===== src/rtl/fetch_pkg.sv =====
//==============================================================================
// Module      : fetch_pkg
// Description : Shared types and constants for the instruction fetch unit.
// Revision    : 1.0 - initial release
//==============================================================================
`timescale 1ns/1ps
`default_nettype none

package fetch_pkg;

  typedef enum logic [1:0] {
    IDLE  = 2'd0,
    FETCH = 2'd1,
    ISSUE = 2'd2
  } fetch_state_t;

  // Jump selector as produced by the control decoder
  localparam logic [1:0] JMP_SEQ = 2'b00;
  localparam logic [1:0] JMP_BR  = 2'b01;
  localparam logic [1:0] JMP_J   = 2'b10;
  localparam logic [1:0] JMP_JR  = 2'b11;

  localparam logic [5:0] OP_RTYPE = 6'h00;
  localparam logic [5:0] OP_J     = 6'h02;
  localparam logic [5:0] OP_JAL   = 6'h03;
  localparam logic [5:0] OP_BEQ   = 6'h04;
  localparam logic [5:0] OP_BNE   = 6'h05;
  localparam logic [5:0] OP_ADDI  = 6'h08;

  localparam logic [5:0] FN_JR    = 6'h08;

  // Word-scaled, sign-extended branch displacement
  function automatic logic [31:0] branch_offset(input logic [15:0] imm);
    return {{14{imm[15]}}, imm, 2'b00};
  endfunction

endpackage

`default_nettype wire


===== src/rtl/next_pc_calc.sv =====
//==============================================================================
// Module      : next_pc_calc
// Description : Combinational sequential-flow next PC (seq/branch/j/jr).
// Revision    : 1.0 - initial release
//==============================================================================
`timescale 1ns/1ps
`default_nettype none

module next_pc_calc
  import fetch_pkg::*;
(
  input  logic [31:0] i_pc,
  input  logic [25:0] i_target,
  input  logic [1:0]  i_jump,
  input  logic        i_branch,
  input  logic        i_branch_taken,
  input  logic [29:0] i_rs_word,
  output logic [31:0] o_pc_plus4,
  output logic [31:0] o_next_pc
);

  logic [31:0] w_pc_plus4;
  logic [31:0] w_br_target;

  assign w_pc_plus4  = i_pc + 32'd4;
  assign w_br_target = w_pc_plus4 + branch_offset(i_target[15:0]);
  assign o_pc_plus4  = w_pc_plus4;

  always_comb begin
    o_next_pc = w_pc_plus4;
    case (i_jump)
      JMP_JR:  o_next_pc = {i_rs_word, 2'b00};
      JMP_J:   o_next_pc = {w_pc_plus4[31:28], i_target, 2'b00};
      JMP_BR:  o_next_pc = (i_branch && i_branch_taken) ? w_br_target : w_pc_plus4;
      default: o_next_pc = w_pc_plus4;
    endcase
  end

endmodule

`default_nettype wire


===== src/rtl/fetch_unit.sv =====
//==============================================================================
// Module      : fetch_unit
// Description : PC sequencer with req/ack instruction fetch, exception and
//               interrupt redirect. Define FETCH_PERF_EN for retire/stall
//               performance counters.
// Revision    : 1.0 - initial release
//==============================================================================
`timescale 1ns/1ps
`default_nettype none

module fetch_unit
  import fetch_pkg::*;
#(
  parameter logic [31:0] RESET_PC   = 32'h0000_0000,
  parameter logic [31:0] EXC_VECTOR = 32'h0000_0180,
  parameter logic [31:0] IRQ_VECTOR = 32'h0000_0200
)(
  input  logic        clk,
  input  logic        reset_n,
  output logic        imem_req,
  output logic [31:0] imem_addr,
  input  logic        imem_ack,
  input  logic [31:0] imem_rdata,
  output logic [31:0] instr,
  output logic [5:0]  opCode,
  output logic [5:0]  funct,
  output logic        instr_valid,
  input  logic        ex_done,
  input  logic        Branch,
  input  logic [1:0]  Jump,
  input  logic        branch_taken,
  input  logic [31:0] rs_data,
  input  logic        Exception,
  input  logic        irq,
  output logic [31:0] pc_plus4,
  output logic [31:0] epc,
  output logic        irq_ack
`ifdef FETCH_PERF_EN
  ,
  output logic [31:0] retire_cnt,
  output logic [31:0] stall_cnt
`endif
);

  localparam logic [31:0] c_reset_pc = {RESET_PC[31:2],   2'b00};
  localparam logic [31:0] c_exc_vec  = {EXC_VECTOR[31:2], 2'b00};
  localparam logic [31:0] c_irq_vec  = {IRQ_VECTOR[31:2], 2'b00};

  fetch_state_t r_state;
  fetch_state_t w_state_nxt;

  logic [31:0] r_pc;
  logic [31:0] r_instr;
  logic [31:0] r_epc;
  logic        r_irq_pend;

  logic        w_load_instr;
  logic        w_retire;
  logic [31:0] w_seq_next;
  logic [31:0] w_pc_nxt;
  logic [31:0] w_epc_nxt;
  logic        w_take_irq;
  logic        w_unused_ok;

  // jr target is word aligned, so the low rs bits never matter
  assign w_unused_ok = &{1'b0, rs_data[1:0]};

  next_pc_calc u_next_pc_calc (
    .i_pc           (r_pc),
    .i_target       (r_instr[25:0]),
    .i_jump         (Jump),
    .i_branch       (Branch),
    .i_branch_taken (branch_taken),
    .i_rs_word      (rs_data[31:2]),
    .o_pc_plus4     (pc_plus4),
    .o_next_pc      (w_seq_next)
  );

  always_ff @(posedge clk or negedge reset_n) begin
    if (!reset_n) begin
      r_state <= IDLE;
    end else begin
      r_state <= w_state_nxt;
    end
  end

  always_comb begin
    w_state_nxt  = r_state;
    imem_req     = 1'b0;
    instr_valid  = 1'b0;
    w_load_instr = 1'b0;
    w_retire     = 1'b0;
    case (r_state)
      IDLE: begin
        w_state_nxt = FETCH;
      end
      FETCH: begin
        imem_req = 1'b1;
        if (imem_ack) begin
          w_load_instr = 1'b1;
          w_state_nxt  = ISSUE;
        end
      end
      ISSUE: begin
        instr_valid = 1'b1;
        if (ex_done) begin
          w_retire    = 1'b1;
          w_state_nxt = FETCH;
        end
      end
      default: begin
        w_state_nxt = IDLE;
      end
    endcase
  end

  // Exception beats a pending interrupt; the interrupt stays pending
  always_comb begin
    w_pc_nxt   = w_seq_next;
    w_epc_nxt  = r_epc;
    w_take_irq = 1'b0;
    if (Exception) begin
      w_pc_nxt  = c_exc_vec;
      w_epc_nxt = r_pc;
    end else if (r_irq_pend) begin
      w_pc_nxt   = c_irq_vec;
      w_epc_nxt  = w_seq_next;
      w_take_irq = 1'b1;
    end
  end

  always_ff @(posedge clk or negedge reset_n) begin
    if (!reset_n) begin
      r_pc       <= c_reset_pc;
      r_instr    <= 32'h0;
      r_epc      <= 32'h0;
      r_irq_pend <= 1'b0;
    end else begin
      if (w_load_instr) begin
        r_instr <= imem_rdata;
      end
      if (w_retire) begin
        r_pc  <= w_pc_nxt;
        r_epc <= w_epc_nxt;
      end
      if (irq) begin
        r_irq_pend <= 1'b1;
      end else if (w_retire && w_take_irq) begin
        r_irq_pend <= 1'b0;
      end
    end
  end

  assign imem_addr = r_pc;
  assign instr     = r_instr;
  assign opCode    = r_instr[31:26];
  assign funct     = r_instr[5:0];
  assign epc       = r_epc;
  assign irq_ack   = w_retire && w_take_irq;

`ifdef FETCH_PERF_EN
  logic [31:0] r_retire_cnt;
  logic [31:0] r_stall_cnt;

  always_ff @(posedge clk or negedge reset_n) begin
    if (!reset_n) begin
      r_retire_cnt <= 32'h0;
      r_stall_cnt  <= 32'h0;
    end else begin
      if (w_retire) begin
        r_retire_cnt <= r_retire_cnt + 32'd1;
      end
      if (imem_req && !imem_ack) begin
        r_stall_cnt <= r_stall_cnt + 32'd1;
      end
    end
  end

  assign retire_cnt = r_retire_cnt;
  assign stall_cnt  = r_stall_cnt;
`endif

endmodule

`default_nettype wire


===== config.mk =====
export PLATFORM = asap7
export DESIGN_NAME = fetch_unit
export DESIGN_NICKNAME = d
export VERILOG_FILES = /design/src/rtl/fetch_pkg.sv /design/src/rtl/next_pc_calc.sv /design/src/rtl/fetch_unit.sv
export SDC_FILE = /design/constraint.sdc
export NUM_CORES = 1
export LEC_CHECK = 0
export BUFFER_PORTS_ARGS = -buffer_cell BUFx2_ASAP7_75t_R
export CAP_MARGIN = 20
export CELL_PAD_IN_SITES_DETAIL_PLACEMENT = 2
export CELL_PAD_IN_SITES_GLOBAL_PLACEMENT = 2
export CORE_MARGIN = 2.5
export CORE_UTILIZATION = 39
export CORNER = TC
export DETAILED_ROUTE_END_ITERATION = 12
export PLACE_DENSITY_LB_ADDON = 0.1
export SLEW_MARGIN = 10
export SYNTH_ARGS = -nofsm -noshare
export SYNTH_HDL_FRONTEND = slang
export SYNTH_SLANG_ARGS = --single-unit

===== constraint.sdc =====
# times in ps, capacitances in fF
create_clock -name clk -period 1350 [get_ports clk]
set_clock_uncertainty 5 [all_clocks]
set_input_delay 202.5 -clock clk [delete_from_list [all_inputs] [get_ports clk]]
set_output_delay 202.5 -clock clk [all_outputs]
set_load 2 [all_outputs]

==> impl_results.md, run 1 <==
- Fraction of synthesized cell area in xor and xnor cells: 5.992%
- Clock tree from TritonCTS: done
- Final Wtd Congestion: 0.5891
- Status: finished, final reports clean
- Post-CTS setup buffers: 0
- Number of buffers and inverters on the critical path: 2
- Yosys top cell area share: 26.96%
- Vias in the first global route: 11.41k
- Final Setup Violations: 0
- Detailed-routing wirelength on M2: 1829 um
- Worst setup startpoint: imem_addr[2]
- Post-synthesis share of cell area spent on full adders, half adders and majority gates: 0.6704%
- Setup Crit Path Kind: flip-flop to output port
- Pre-antenna DRT Iters: 4
- Dominant combinational cell family by area after synthesis: compound AO/OA/AOI/OAI gates
- Worst Setup EP: pc_plus4[31]
- Setup repair after global routing missed its margin: false
- Leakage power figure: 0.1200 uW
- Sequential fraction of the synthesis area: 26.96%
- Starting density of the core: 39.64%
- M3 Wirelength: 2481 um
- Initial DRC Count: 311
- GRT Residual Overflow: 0
- Clk sink count: 99
- Top fanout value on the critical path: 36
- Gate Count Post-Synth: 1,144
- Routed M4 length: 509 um
- Number of CTS-inserted buffers: 9
- Top flip-flop cell by instance count after synthesis: DFFASRHQNx1_ASAP7_75t_R
- Critical-path cell list: OR5x1 > OR4x1 > BUFx3 > OR3x1 > OR3x1 > NOR2x1 > XNOR2x2 > BUFx2
- Syn avg cell area: 0.1217 um2
- Final Net Count: 1,448
- Final Hold Fails: 0
- Cell family contributing the most delay on the critical path: simple AND/OR/NAND/NOR gates
- Row count: 69
- Largest net degree at the start of global routing: 58
- Compound-gate portion of the synthesized area: 30.38%
- Cell depth of the worst setup path: 8
- Critical Path Start Type: flip-flop
- FILL cells: 2,426
- Number of remaining DRC errors: 0
- I/O pin count: 217
- Wire length per cell after detailed routing: 3.342 um
- Most used standard cell by instance count after synthesis: INVx1_ASAP7_75t_R
- Leading cell types by total area after synthesis: DFFASRHQNx1_ASAP7_75t_R 27%, AO21x1_ASAP7_75t_R 7.0%, BUFx2_ASAP7_75t_R 5.2%, XNOR2x2_ASAP7_75t_R 4.6%, INVx1_ASAP7_75t_R 4.5%
- Post-Route WL: 5060 um
- Count of input and output buffers: 214
- Post-Place Setup Slack: 615.6 ps
- Power density over cell area: 3861 mW/mm2
- Aggregate global-route resource usage: 10.48%
- Layout overhead on the synthesized area: 13.42%
- Setup TNS: 0 ps
- Max-capacitance violation count: 0
- Synth Register Bits: 99
- Max IR drop VDD: 791.0 uV
- Share of cells above drive strength 1: 36.05%
- Reg-to-Reg End: epc[23]
- Smallest setup slack after layout: 519.3 ps
- CTS clock-pin slew for the worst setup and hold paths: 32 ps
- Hold-fix buffers at CTS: 0
- Share of flip-flops with an asynchronous set or reset after synthesis: 100.0%
- Sort of element at the end of the critical path: output port
- Delay contributed by the slowest stage of the critical path: 122 ps
- Highest metal layer with signal wires: M5
- Reg-to-Reg Start: imem_addr[2]
- Netlist area before placement: 139.2 um2
- Die width: 23.89 um
- Core region area: 351.1 um2
- Largest area contributor in the synthesized netlist: DFFASRHQNx1_ASAP7_75t_R
- Max Clock Freq: 1204 MHz
- Cell types with the highest counts after synthesis: 142 x INVx1_ASAP7_75t_R, 111 x AO21x1_ASAP7_75t_R, 99 x BUFx2_ASAP7_75t_R, 99 x DFFASRHQNx1_ASAP7_75t_R, 58 x NOR2x1_ASAP7_75t_R
- Clock latency reported for the late side of the worst-skew pair: 73 ps
- Count of antenna diodes in the layout: 0
- Actual transition at the worst max-transition pin: 222.9 ps
- Number of nets still failing antenna checks after routing: 0
- Reg2Reg Setup Slack: 636 ps
- Via count of the routed design: 12.44k
- Clock Path Buffers: 2
- H-Tree Depth: 3
- Start point of the worst min-delay path: epc[25]
- CP arrival: 623 ps
- Final worst-path cycle share: 61.53%
- Master of the slowest instance on the critical path: OR5x1_ASAP7_75t_R
- Global-route wire length before repair: 7235 um
- Yosys warning total: 1
- Detail-routed via count per cell: 8.216
- Worst relative slew slack: 30.33%
- Max-slew violation total from the final report: 0
- Die Outline Area: 570.8 um2
- Cell at the root of the clock tree: BUFx4_ASAP7_75t_R
- Crit-path most repeated cell: OR3x1_ASAP7_75t_R
- Final critical-path required period: 830.7 ps
- Post-synthesis simple-gate area fraction: 25.52%
- # resized after CTS: 0
- Required time at the worst-slack endpoint: 1143 ps
- Yosys cell types: 43
- Vert. Die Dim: 23.89 um
- Number of cells on the worst reg-to-reg path: 12
- Post-DP HPWL: 3844 um
- Type of the tightest min-delay check: flip-flop to flip-flop
## flip-flops by register name (all words and copies together), names as in the netlist
name / count
epc: 32
imem_addr: 32
instr: 32
r_irq_pend: 1
r_state: 2
## kinds of logic (layout without fill, tap and decap cells)
kind of cell	Yosys count	in the layout
adders and majority gates	6	6
xor gates and xnor gates	52	52
other	1	99
and+or+nand+nor	378	378
buffers and inverters	251	385
DFF	99	99
AOI/OAI and AO/OA	357	357
## through the flow
step                      instance area, um2  power [uW]  hold WS (ps)  std cells  util (%)
after floorplan                        143.5       469.3         50.08       1242         -
after global placement                 156.0       557.1         53.13       1499     44.42
after detailed placement               156.0       561.8         53.07       1499     44.42
after CTS                              157.9       613.7         51.89       1514     44.96
after global routing                   157.9       636.4         53.02       1514     44.96
final                                  157.9       609.4         51.24       1514     44.96
## cell usage in the layout (no fill, tap or decap), drive strengths merged, types with 5 or more instances in the layout
master     instances
AND2              52
AND3              55
AND4              14
AND5               6
AO21             111
AO22              21
AO221             20
AO32              13
AOI21             28
AOI211             5
AOI22             10
AOI221             7
BUF              235
DFFASRHQN         99
INV              149
NAND2             54
NAND3              9
NOR2              58
NOR3               9
OA21              48
OA211             37
OA31              10
OAI21             21
OAI22             12
OR2               34
OR3               46
OR4               30
OR5               11
TIEHI             99
XNOR2             40
XOR2              12
## routing by layer
layer | GRT usage, % | vias up
M7 | 0 | -
M5 | 3.341 | 0
M1 | - | 4353
M3 | 21.57 | 721
M6 | 0 | 0
M4 | 3.969 | 153
M2 | 21.99 | 7212
## power by group
part,internal (uW),switching [uW],leakage (uW)
clock network,19.0,33.5,0.00206
registers,125,50.9,0.0163
logic,179,201,0.102
## worst min-delay path by stage
stage | end | slack [ps] | cells past startpoint
after floorplan | epc[15] | 50 | 1
after global placement | epc[10] | 53 | 1
after detailed placement | epc[24] | 53 | 1
after CTS | epc[24] | 52 | 1
after global routing | epc[25] | 53 | 1
final | epc[25] | 51 | 1
## layout make-up
class,instances,area [um2],share of cell area (%)
well taps,138,4.024,2.549
tie cells,99,4.330,2.743
clock inverters,4,0.6269,0.3972
inverters,146,6.444,4.082
repair buffers,224,16.55,10.48
multi-input cells,793,87.09,55.17
clock buffers,11,1.268,0.8035
flip-flops and latches,99,37.53,23.77
No activity file was read; power rests on OpenSTA's default activity.
==> run 2, diff against run 1 <==
--- a/config.mk
+++ b/config.mk
@@ -5,12 +5,13 @@
 export SDC_FILE = /design/constraint.sdc
 export NUM_CORES = 1
 export LEC_CHECK = 0
+export ABC_AREA = 1
 export BUFFER_PORTS_ARGS = -buffer_cell BUFx2_ASAP7_75t_R
 export CAP_MARGIN = 20
 export CELL_PAD_IN_SITES_DETAIL_PLACEMENT = 2
 export CELL_PAD_IN_SITES_GLOBAL_PLACEMENT = 2
 export CORE_MARGIN = 2.5
-export CORE_UTILIZATION = 39
+export CORE_UTILIZATION = 32
 export CORNER = TC
 export DETAILED_ROUTE_END_ITERATION = 12
 export PLACE_DENSITY_LB_ADDON = 0.1
==> constraint.sdc (replaced) <==
# times in ps, capacitances in fF
create_clock -name clk -period 755 [get_ports clk]
set_clock_uncertainty 5 [all_clocks]
set_input_delay 113.25 -clock clk [delete_from_list [all_inputs] [get_ports clk]]
set_output_delay 113.25 -clock clk [all_outputs]
set_load 2 [all_outputs]
==> run 2 against run 1 <==
Clock power is 87% higher. Non-clock buffer count unchanged. Die area increased by 17%. Total power grew 110%. Routed wire length decreased by 5.8%. Register-to-register slack got worse by 460 ps. Sequential share of layout area decreased by 0.45 points. First-iteration DRC count down 29%. Global-route usage down 2.1 points. Synthesized cell count grew 2.4%. Critical path type unchanged. Critical endpoint is now pc_plus4[30]. Largest cell class unchanged. Highest routed layer unchanged.
==> impl_results.md, run 2 <==
- Synth Register Bits: 99
- Critical Path Start Type: flip-flop
- Yosys warning total: 1
- Row count: 76
- Via count of the routed design: 11.44k
- Cell types with the highest counts after synthesis: 187 x INVx1_ASAP7_75t_R, 145 x NOR2x1_ASAP7_75t_R, 131 x AO21x1_ASAP7_75t_R
- Final critical-path required period: 586.7 ps
- Cell at the root of the clock tree: BUFx4_ASAP7_75t_R
- CTS clock-pin slew for the worst setup and hold paths: 35 ps
- Pre-antenna DRT Iters: 4
- Actual transition at the worst max-transition pin: 237.4 ps
- Final Hold Fails: 0
- Leakage power figure: 0.1149 uW
- Sequential fraction of the synthesis area: 26.98%
- Worst relative slew slack: 25.81%
- Top fanout value on the critical path: 8
- Largest net degree at the start of global routing: 66
- Gate Count Post-Synth: 1,172
- Hold-fix buffers at CTS: 0
- Most used standard cell by instance count after synthesis: INVx1_ASAP7_75t_R
- Die width: 25.85 um
- Initial DRC Count: 221
- Sort of element at the end of the critical path: output port
- # resized after CTS: 0
- Status: finished, final reports clean
- Clock tree from TritonCTS: done
- Top flip-flop cell by instance count after synthesis: DFFASRHQNx1_ASAP7_75t_R
- Post-DP HPWL: 3909 um
- Final Setup Violations: 0
- CP arrival: 468 ps
- Count of antenna diodes in the layout: 0
- Required time at the worst-slack endpoint: 637 ps
- Clk sink count: 99
- Crit-path most repeated cell: NOR2x2_ASAP7_75t_R
- Count of input and output buffers: 214
- Post-CTS setup buffers: 0
- Max IR drop VDD: 1683 uV
- Cell area after layout: 160.9 um2
- Most common cell after layout, fill and taps aside: BUFx2_ASAP7_75t_R
- I/O pin count: 217
- Vert. Die Dim: 25.85 um
- Core region area: 426.6 um2
- Setup repair after global routing missed its margin: false
- Number of nets still failing antenna checks after routing: 0
- Post-Route WL: 4764 um
- Clock latency reported for the late side of the worst-skew pair: 75 ps
- Clock Path Buffers: 2
- Largest area contributor in the synthesized netlist: DFFASRHQNx1_ASAP7_75t_R
- Final Net Count: 1,510
- Final worst-path cycle share: 77.71%
- H-Tree Depth: 3
- Power density over cell area: 7962 mW/mm2
- Number of CTS-inserted buffers: 9
- Leading cell types by total area after synthesis: DFFASRHQNx1_ASAP7_75t_R 27%, NOR2x1_ASAP7_75t_R 9.1%, AO21x1_ASAP7_75t_R 8.2%, OAI21x1_ASAP7_75t_R 6.7%, NAND2x1_ASAP7_75t_R 6.0%
- Layout overhead on the synthesized area: 15.67%
- Delay contributed by the slowest stage of the critical path: 95 ps
- Share of cells above drive strength 1: 27.87%
- Setup TNS: 0 ps
- Critical-path cell list: NOR2x2 > NAND2x2 > NOR2x2 > NAND2x2 > NOR2x2 > NAND3x1 > INVx1 > NOR2x1 > BUFx2
- Max-capacitance violation count: 0
- Number of remaining DRC errors: 0
- Starting density of the core: 32.60%
- Type of the tightest min-delay check: input pin to asynchronous set/reset pin
- Most frequent cells in the layout: 214 x BUFx2_ASAP7_75t_R, 187 x INVx1_ASAP7_75t_R, 145 x NOR2x1_ASAP7_75t_R, 131 x AO21x1_ASAP7_75t_R
- Die Outline Area: 668.1 um2
- Netlist area before placement: 139.1 um2
- Yosys cell types: 41
- Wire length per cell after detailed routing: 2.994 um
- GRT Residual Overflow: 0
- Syn avg cell area: 0.1187 um2
- Share of flip-flops with an asynchronous set or reset after synthesis: 100.0%
- Master of the slowest instance on the critical path: DFFASRHQNx1_ASAP7_75t_R
- Final Wtd Congestion: 0.5609
- Yosys top cell area share: 26.98%
- Max-slew violation total from the final report: 0
- Detail-routed via count per cell: 7.189
- Global-route wire length before repair: 6828 um
- Instance area at placement: 158.9 um2
- Aggregate global-route resource usage: 8.404%
- Vias in the first global route: 10.63k
- Max Clock Freq: 1704 MHz
- Setup Crit Path Kind: flip-flop to output port
[run 2: cell type report]
class	instances	area, um2
tap	152	4.432
multi-input combinational	808	87.61
sequential	99	37.53
clock buffer	11	1.196
inverter	193	8.529
timing repair buffer	224	16.49
clock inverter	5	0.7582
fill	2806	265.7
tie	99	4.330
[run 2: kinds of logic after synthesis]
family	synth area share [%]
and+or+nand+nor	26.81
adders and majority gates	0.3879
other	0.03145
xor gates and xnor gates	4.193
buffers and inverters	9.991
AOI/OAI and AO/OA	31.61
DFF	26.98
[run 2: power by group]
group	internal, uW	switching (uW)	total, uW
logic	349	523	872
clock network	33.1	65.2	98.3
registers	233	77.7	311
[run 2: routing by layer]
metal  up-vias  wire [um]  GRT usage, %
M7           -          0             0
M1        4227          -             -
M4         137        432         3.610
M5           0        215         2.666
M6           0          0             0
M2        6549       2075         19.90
M3         525       2041         15.09
[run 2: stage by stage]
step                      power [uW]  setup slack [ps]  hold WS [ps]  instances  util (%)
final                           1281             168.3         37.15       1591     37.71
after global routing            1347             145.1         35.58       1591     37.71
after CTS                       1297             165.2         40.65       1591     37.71
after detailed placement        1198             184.7         52.37       1575     37.25
after global placement          1191             188.1         52.03       1575     37.25
after floorplan                999.4             249.9         49.75       1270         -
[run 2: worst max-delay path: cells and delay by family, from the launching register on]
kind	cells	cell delay (ps)
buffers and inverters	2	57
flip-flops	1	95
AND/OR/NAND/NOR	7	233
[run 2: final timing paths]
path | from | endpoint | slack, ps | cells past startpoint
worst max-delay path | imem_addr[2] | pc_plus4[30] | 168 | 9
worst min-delay path | reset_n | epc[2] | 37 | 1
worst max register to register | imem_addr[2] | epc[28] | 176 | 19
worst min register to register | epc[11] | epc[11] | 50 | 1
max in group asynchronous | reset_n | epc[9] | 542 | 2
min in group clk | irq | r_irq_pend | 46 | 2
==> run 3, diff against run 2 <==
--- a/config.mk
+++ b/config.mk
@@ -5,7 +5,7 @@
 export SDC_FILE = /design/constraint.sdc
 export NUM_CORES = 1
 export LEC_CHECK = 0
-export ABC_AREA = 1
+export ABC_AREA = 0
 export BUFFER_PORTS_ARGS = -buffer_cell BUFx2_ASAP7_75t_R
 export CAP_MARGIN = 20
 export CELL_PAD_IN_SITES_DETAIL_PLACEMENT = 2
==> constraint.sdc (replaced) <==
# times in ps, capacitances in fF
create_clock -name clk -period 508 [get_ports clk]
set_clock_uncertainty 5 [all_clocks]
set_input_delay 76.2 -clock clk [delete_from_list [all_inputs] [get_ports clk]]
set_output_delay 76.2 -clock clk [all_outputs]
set_load 2 [all_outputs]
==> run 3 against run 2 <==
Largest power group unchanged. Register-to-register slack lost 220 ps. The flow now finishes with violations (setup timing). Via count up 16%. Non-clock buffer count is 207 higher. Combinational power up 40%. Clock power increased by 48%. Global-route usage is 1.4 points higher.
==> impl_results.md, run 3 (synthesis results as in run 1) <==
- Max-capacitance violation count: 0
- Instance area at placement: 170.3 um2
- Post-Route WL: 5626 um
- CP arrival: 601 ps
- H-Tree Depth: 3
- Pre-antenna DRT Iters: 4
- Wire length per cell after detailed routing: 3.241 um
- Final Wtd Congestion: 0.5832
- Cell at the root of the clock tree: BUFx4_ASAP7_75t_R
- Status: finished, violations left
- Worst relative slew slack: 38.96%
- Critical-path cell list: BUFx3 > BUFx3 > OR2x2 > XNOR2x2 > FAx1 > INVx1 > MAJx2 > MAJx2 > OA21x2 > OR5x1 > AO21x1 > OA211x2 > AO21x1 > AOI221x1 > OA31x2
- Clock tree from TritonCTS: done
- Power density over cell area: 9883 mW/mm2
- Failing checks: setup timing
- Setup Crit Path Kind: flip-flop to flip-flop
- Core region area: 426.6 um2
- Type of the tightest min-delay check: input pin to flip-flop
- Final critical-path required period: 547.5 ps
- Number of remaining DRC errors: 0
- Layout overhead on the synthesized area: 30.43%
- Count of antenna diodes in the layout: 0
- Max IR drop VDD: 2398 uV
- Post-Place Setup Slack: -35.16 ps
- Clock Path Buffers: 2
- Leakage power figure: 0.1688 uW
- Most frequent cells in the layout: 214 x BUFx2_ASAP7_75t_R, 172 x BUFx3_ASAP7_75t_R, 134 x INVx1_ASAP7_75t_R, 109 x AO21x1_ASAP7_75t_R
- Post-DP HPWL: 4349 um
- Largest net degree at the start of global routing: 58
- Clock latency reported for the late side of the worst-skew pair: 77 ps
- Detail-routed via count per cell: 7.611
- Share of cells above drive strength 1: 46.09%
- Master of the slowest instance on the critical path: DFFASRHQNx1_ASAP7_75t_R
- CTS clock-pin slew for the worst setup and hold paths: 36 ps
- Smallest setup slack after layout: -39.45 ps
- Row count: 76
- Utilization after layout: 42.55%
- Max-slew violation total from the final report: 0
- Required time at the worst-slack endpoint: 562 ps
- Final worst-path cycle share: 107.8%
- Vias in the first global route: 12.31k
- Global-route wire length before repair: 7942 um
- Top fanout value on the critical path: 3
- Starting density of the core: 32.62%
- GRT Residual Overflow: 0
- Clk sink count: 99
- Actual transition at the worst max-transition pin: 195.3 ps
- Sort of element at the end of the critical path: flip-flop
- Die width: 25.86 um
- Worst hold slack: 8.138 ps
- Aggregate global-route resource usage: 9.790%
- I/O pin count: 217
- Cell family contributing the most delay on the critical path: compound AO/OA/AOI/OAI gates
- Delay contributed by the slowest stage of the critical path: 75 ps
- Initial DRC Count: 300
- Number of nets still failing antenna checks after routing: 0
- Max Clock Freq: 1827 MHz
- Vert. Die Dim: 25.86 um
- Count of input and output buffers: 214
- Via count of the routed design: 13.21k
- Critical Path Start Type: flip-flop
- Most common cell after layout, fill and taps aside: BUFx2_ASAP7_75t_R
- Number of CTS-inserted buffers: 9
- Final Net Count: 1,655
- Die Outline Area: 668.5 um2
- Setup repair after global routing missed its margin: true
- Cell area after layout: 181.5 um2
- Final Setup Violations: 48
- Number of buffers and inverters on the critical path: 3
- Final Hold Fails: 0
## run 3: cell type report
class / instances / area [um2]
clock buffer: 10 / 1.123
clock inverter: 6 / 1.064
fill: 2801 / 245.1
inverter: 146 / 6.605
multi-input combinational: 793 / 88.69
sequential: 99 / 37.53
tap: 152 / 4.432
tie: 99 / 4.330
timing repair buffer: 431 / 37.76
## run 3: metrics by stage
| step | total power, uW | setup TNS, ps | std cells |
|---|---|---|---|
| finish | 1794 | -969.5 | 1736 |
| global route | 1874 | -1535 | 1736 |
| CTS | 1797 | -900.3 | 1712 |
| detailed placement | 1617 | -436.8 | 1662 |
| global placement | 1606 | -370.0 | 1662 |
| floorplan | 1249 | -525.9 | 1242 |
## run 3: routing by layer
layer,global-route usage (%),wire [um],vias up
M1,-,-,4766
M2,19.58,2004,7561
M3,20.51,2787,707
M4,3.858,525,178
M5,3.657,308,0
M6,0,0,0
M7,0,0,-
## run 3: repair_timing
action | 4_1_cts | 5_1_grt
cloned | 2 | 0
hold buffers | 1 | 12
pin swaps | 71 | 41
endpoints found under the hold margin | 1 | 13
gates resized for setup | 66 | 31
setup buffers | 32 | 12
endpoints found under the setup margin | 45 | 58
## run 3: final timing paths
kind / from / endpoint / slack [ps] / depth (start not counted)
setup / recovery: imem_addr[2] / epc[23] / -39 / 15
max in group asynchronous: reset_n / instr[27] / 362 / 3
hold reg to reg: epc[2] / epc[2] / 51 / 1
hold / removal: imem_rdata[8] / instr[8] / 8 / 2
min in group asynchronous: reset_n / epc[26] / 20 / 2
setup reg to reg: imem_addr[2] / epc[23] / -39 / 15
## run 3: report_power, final
group | switching [uW] | total, uW | internal [uW]
combinational | 620 | 1220 | 603
clock | 96.6 | 145 | 48.5
sequential | 93.6 | 426 | 332
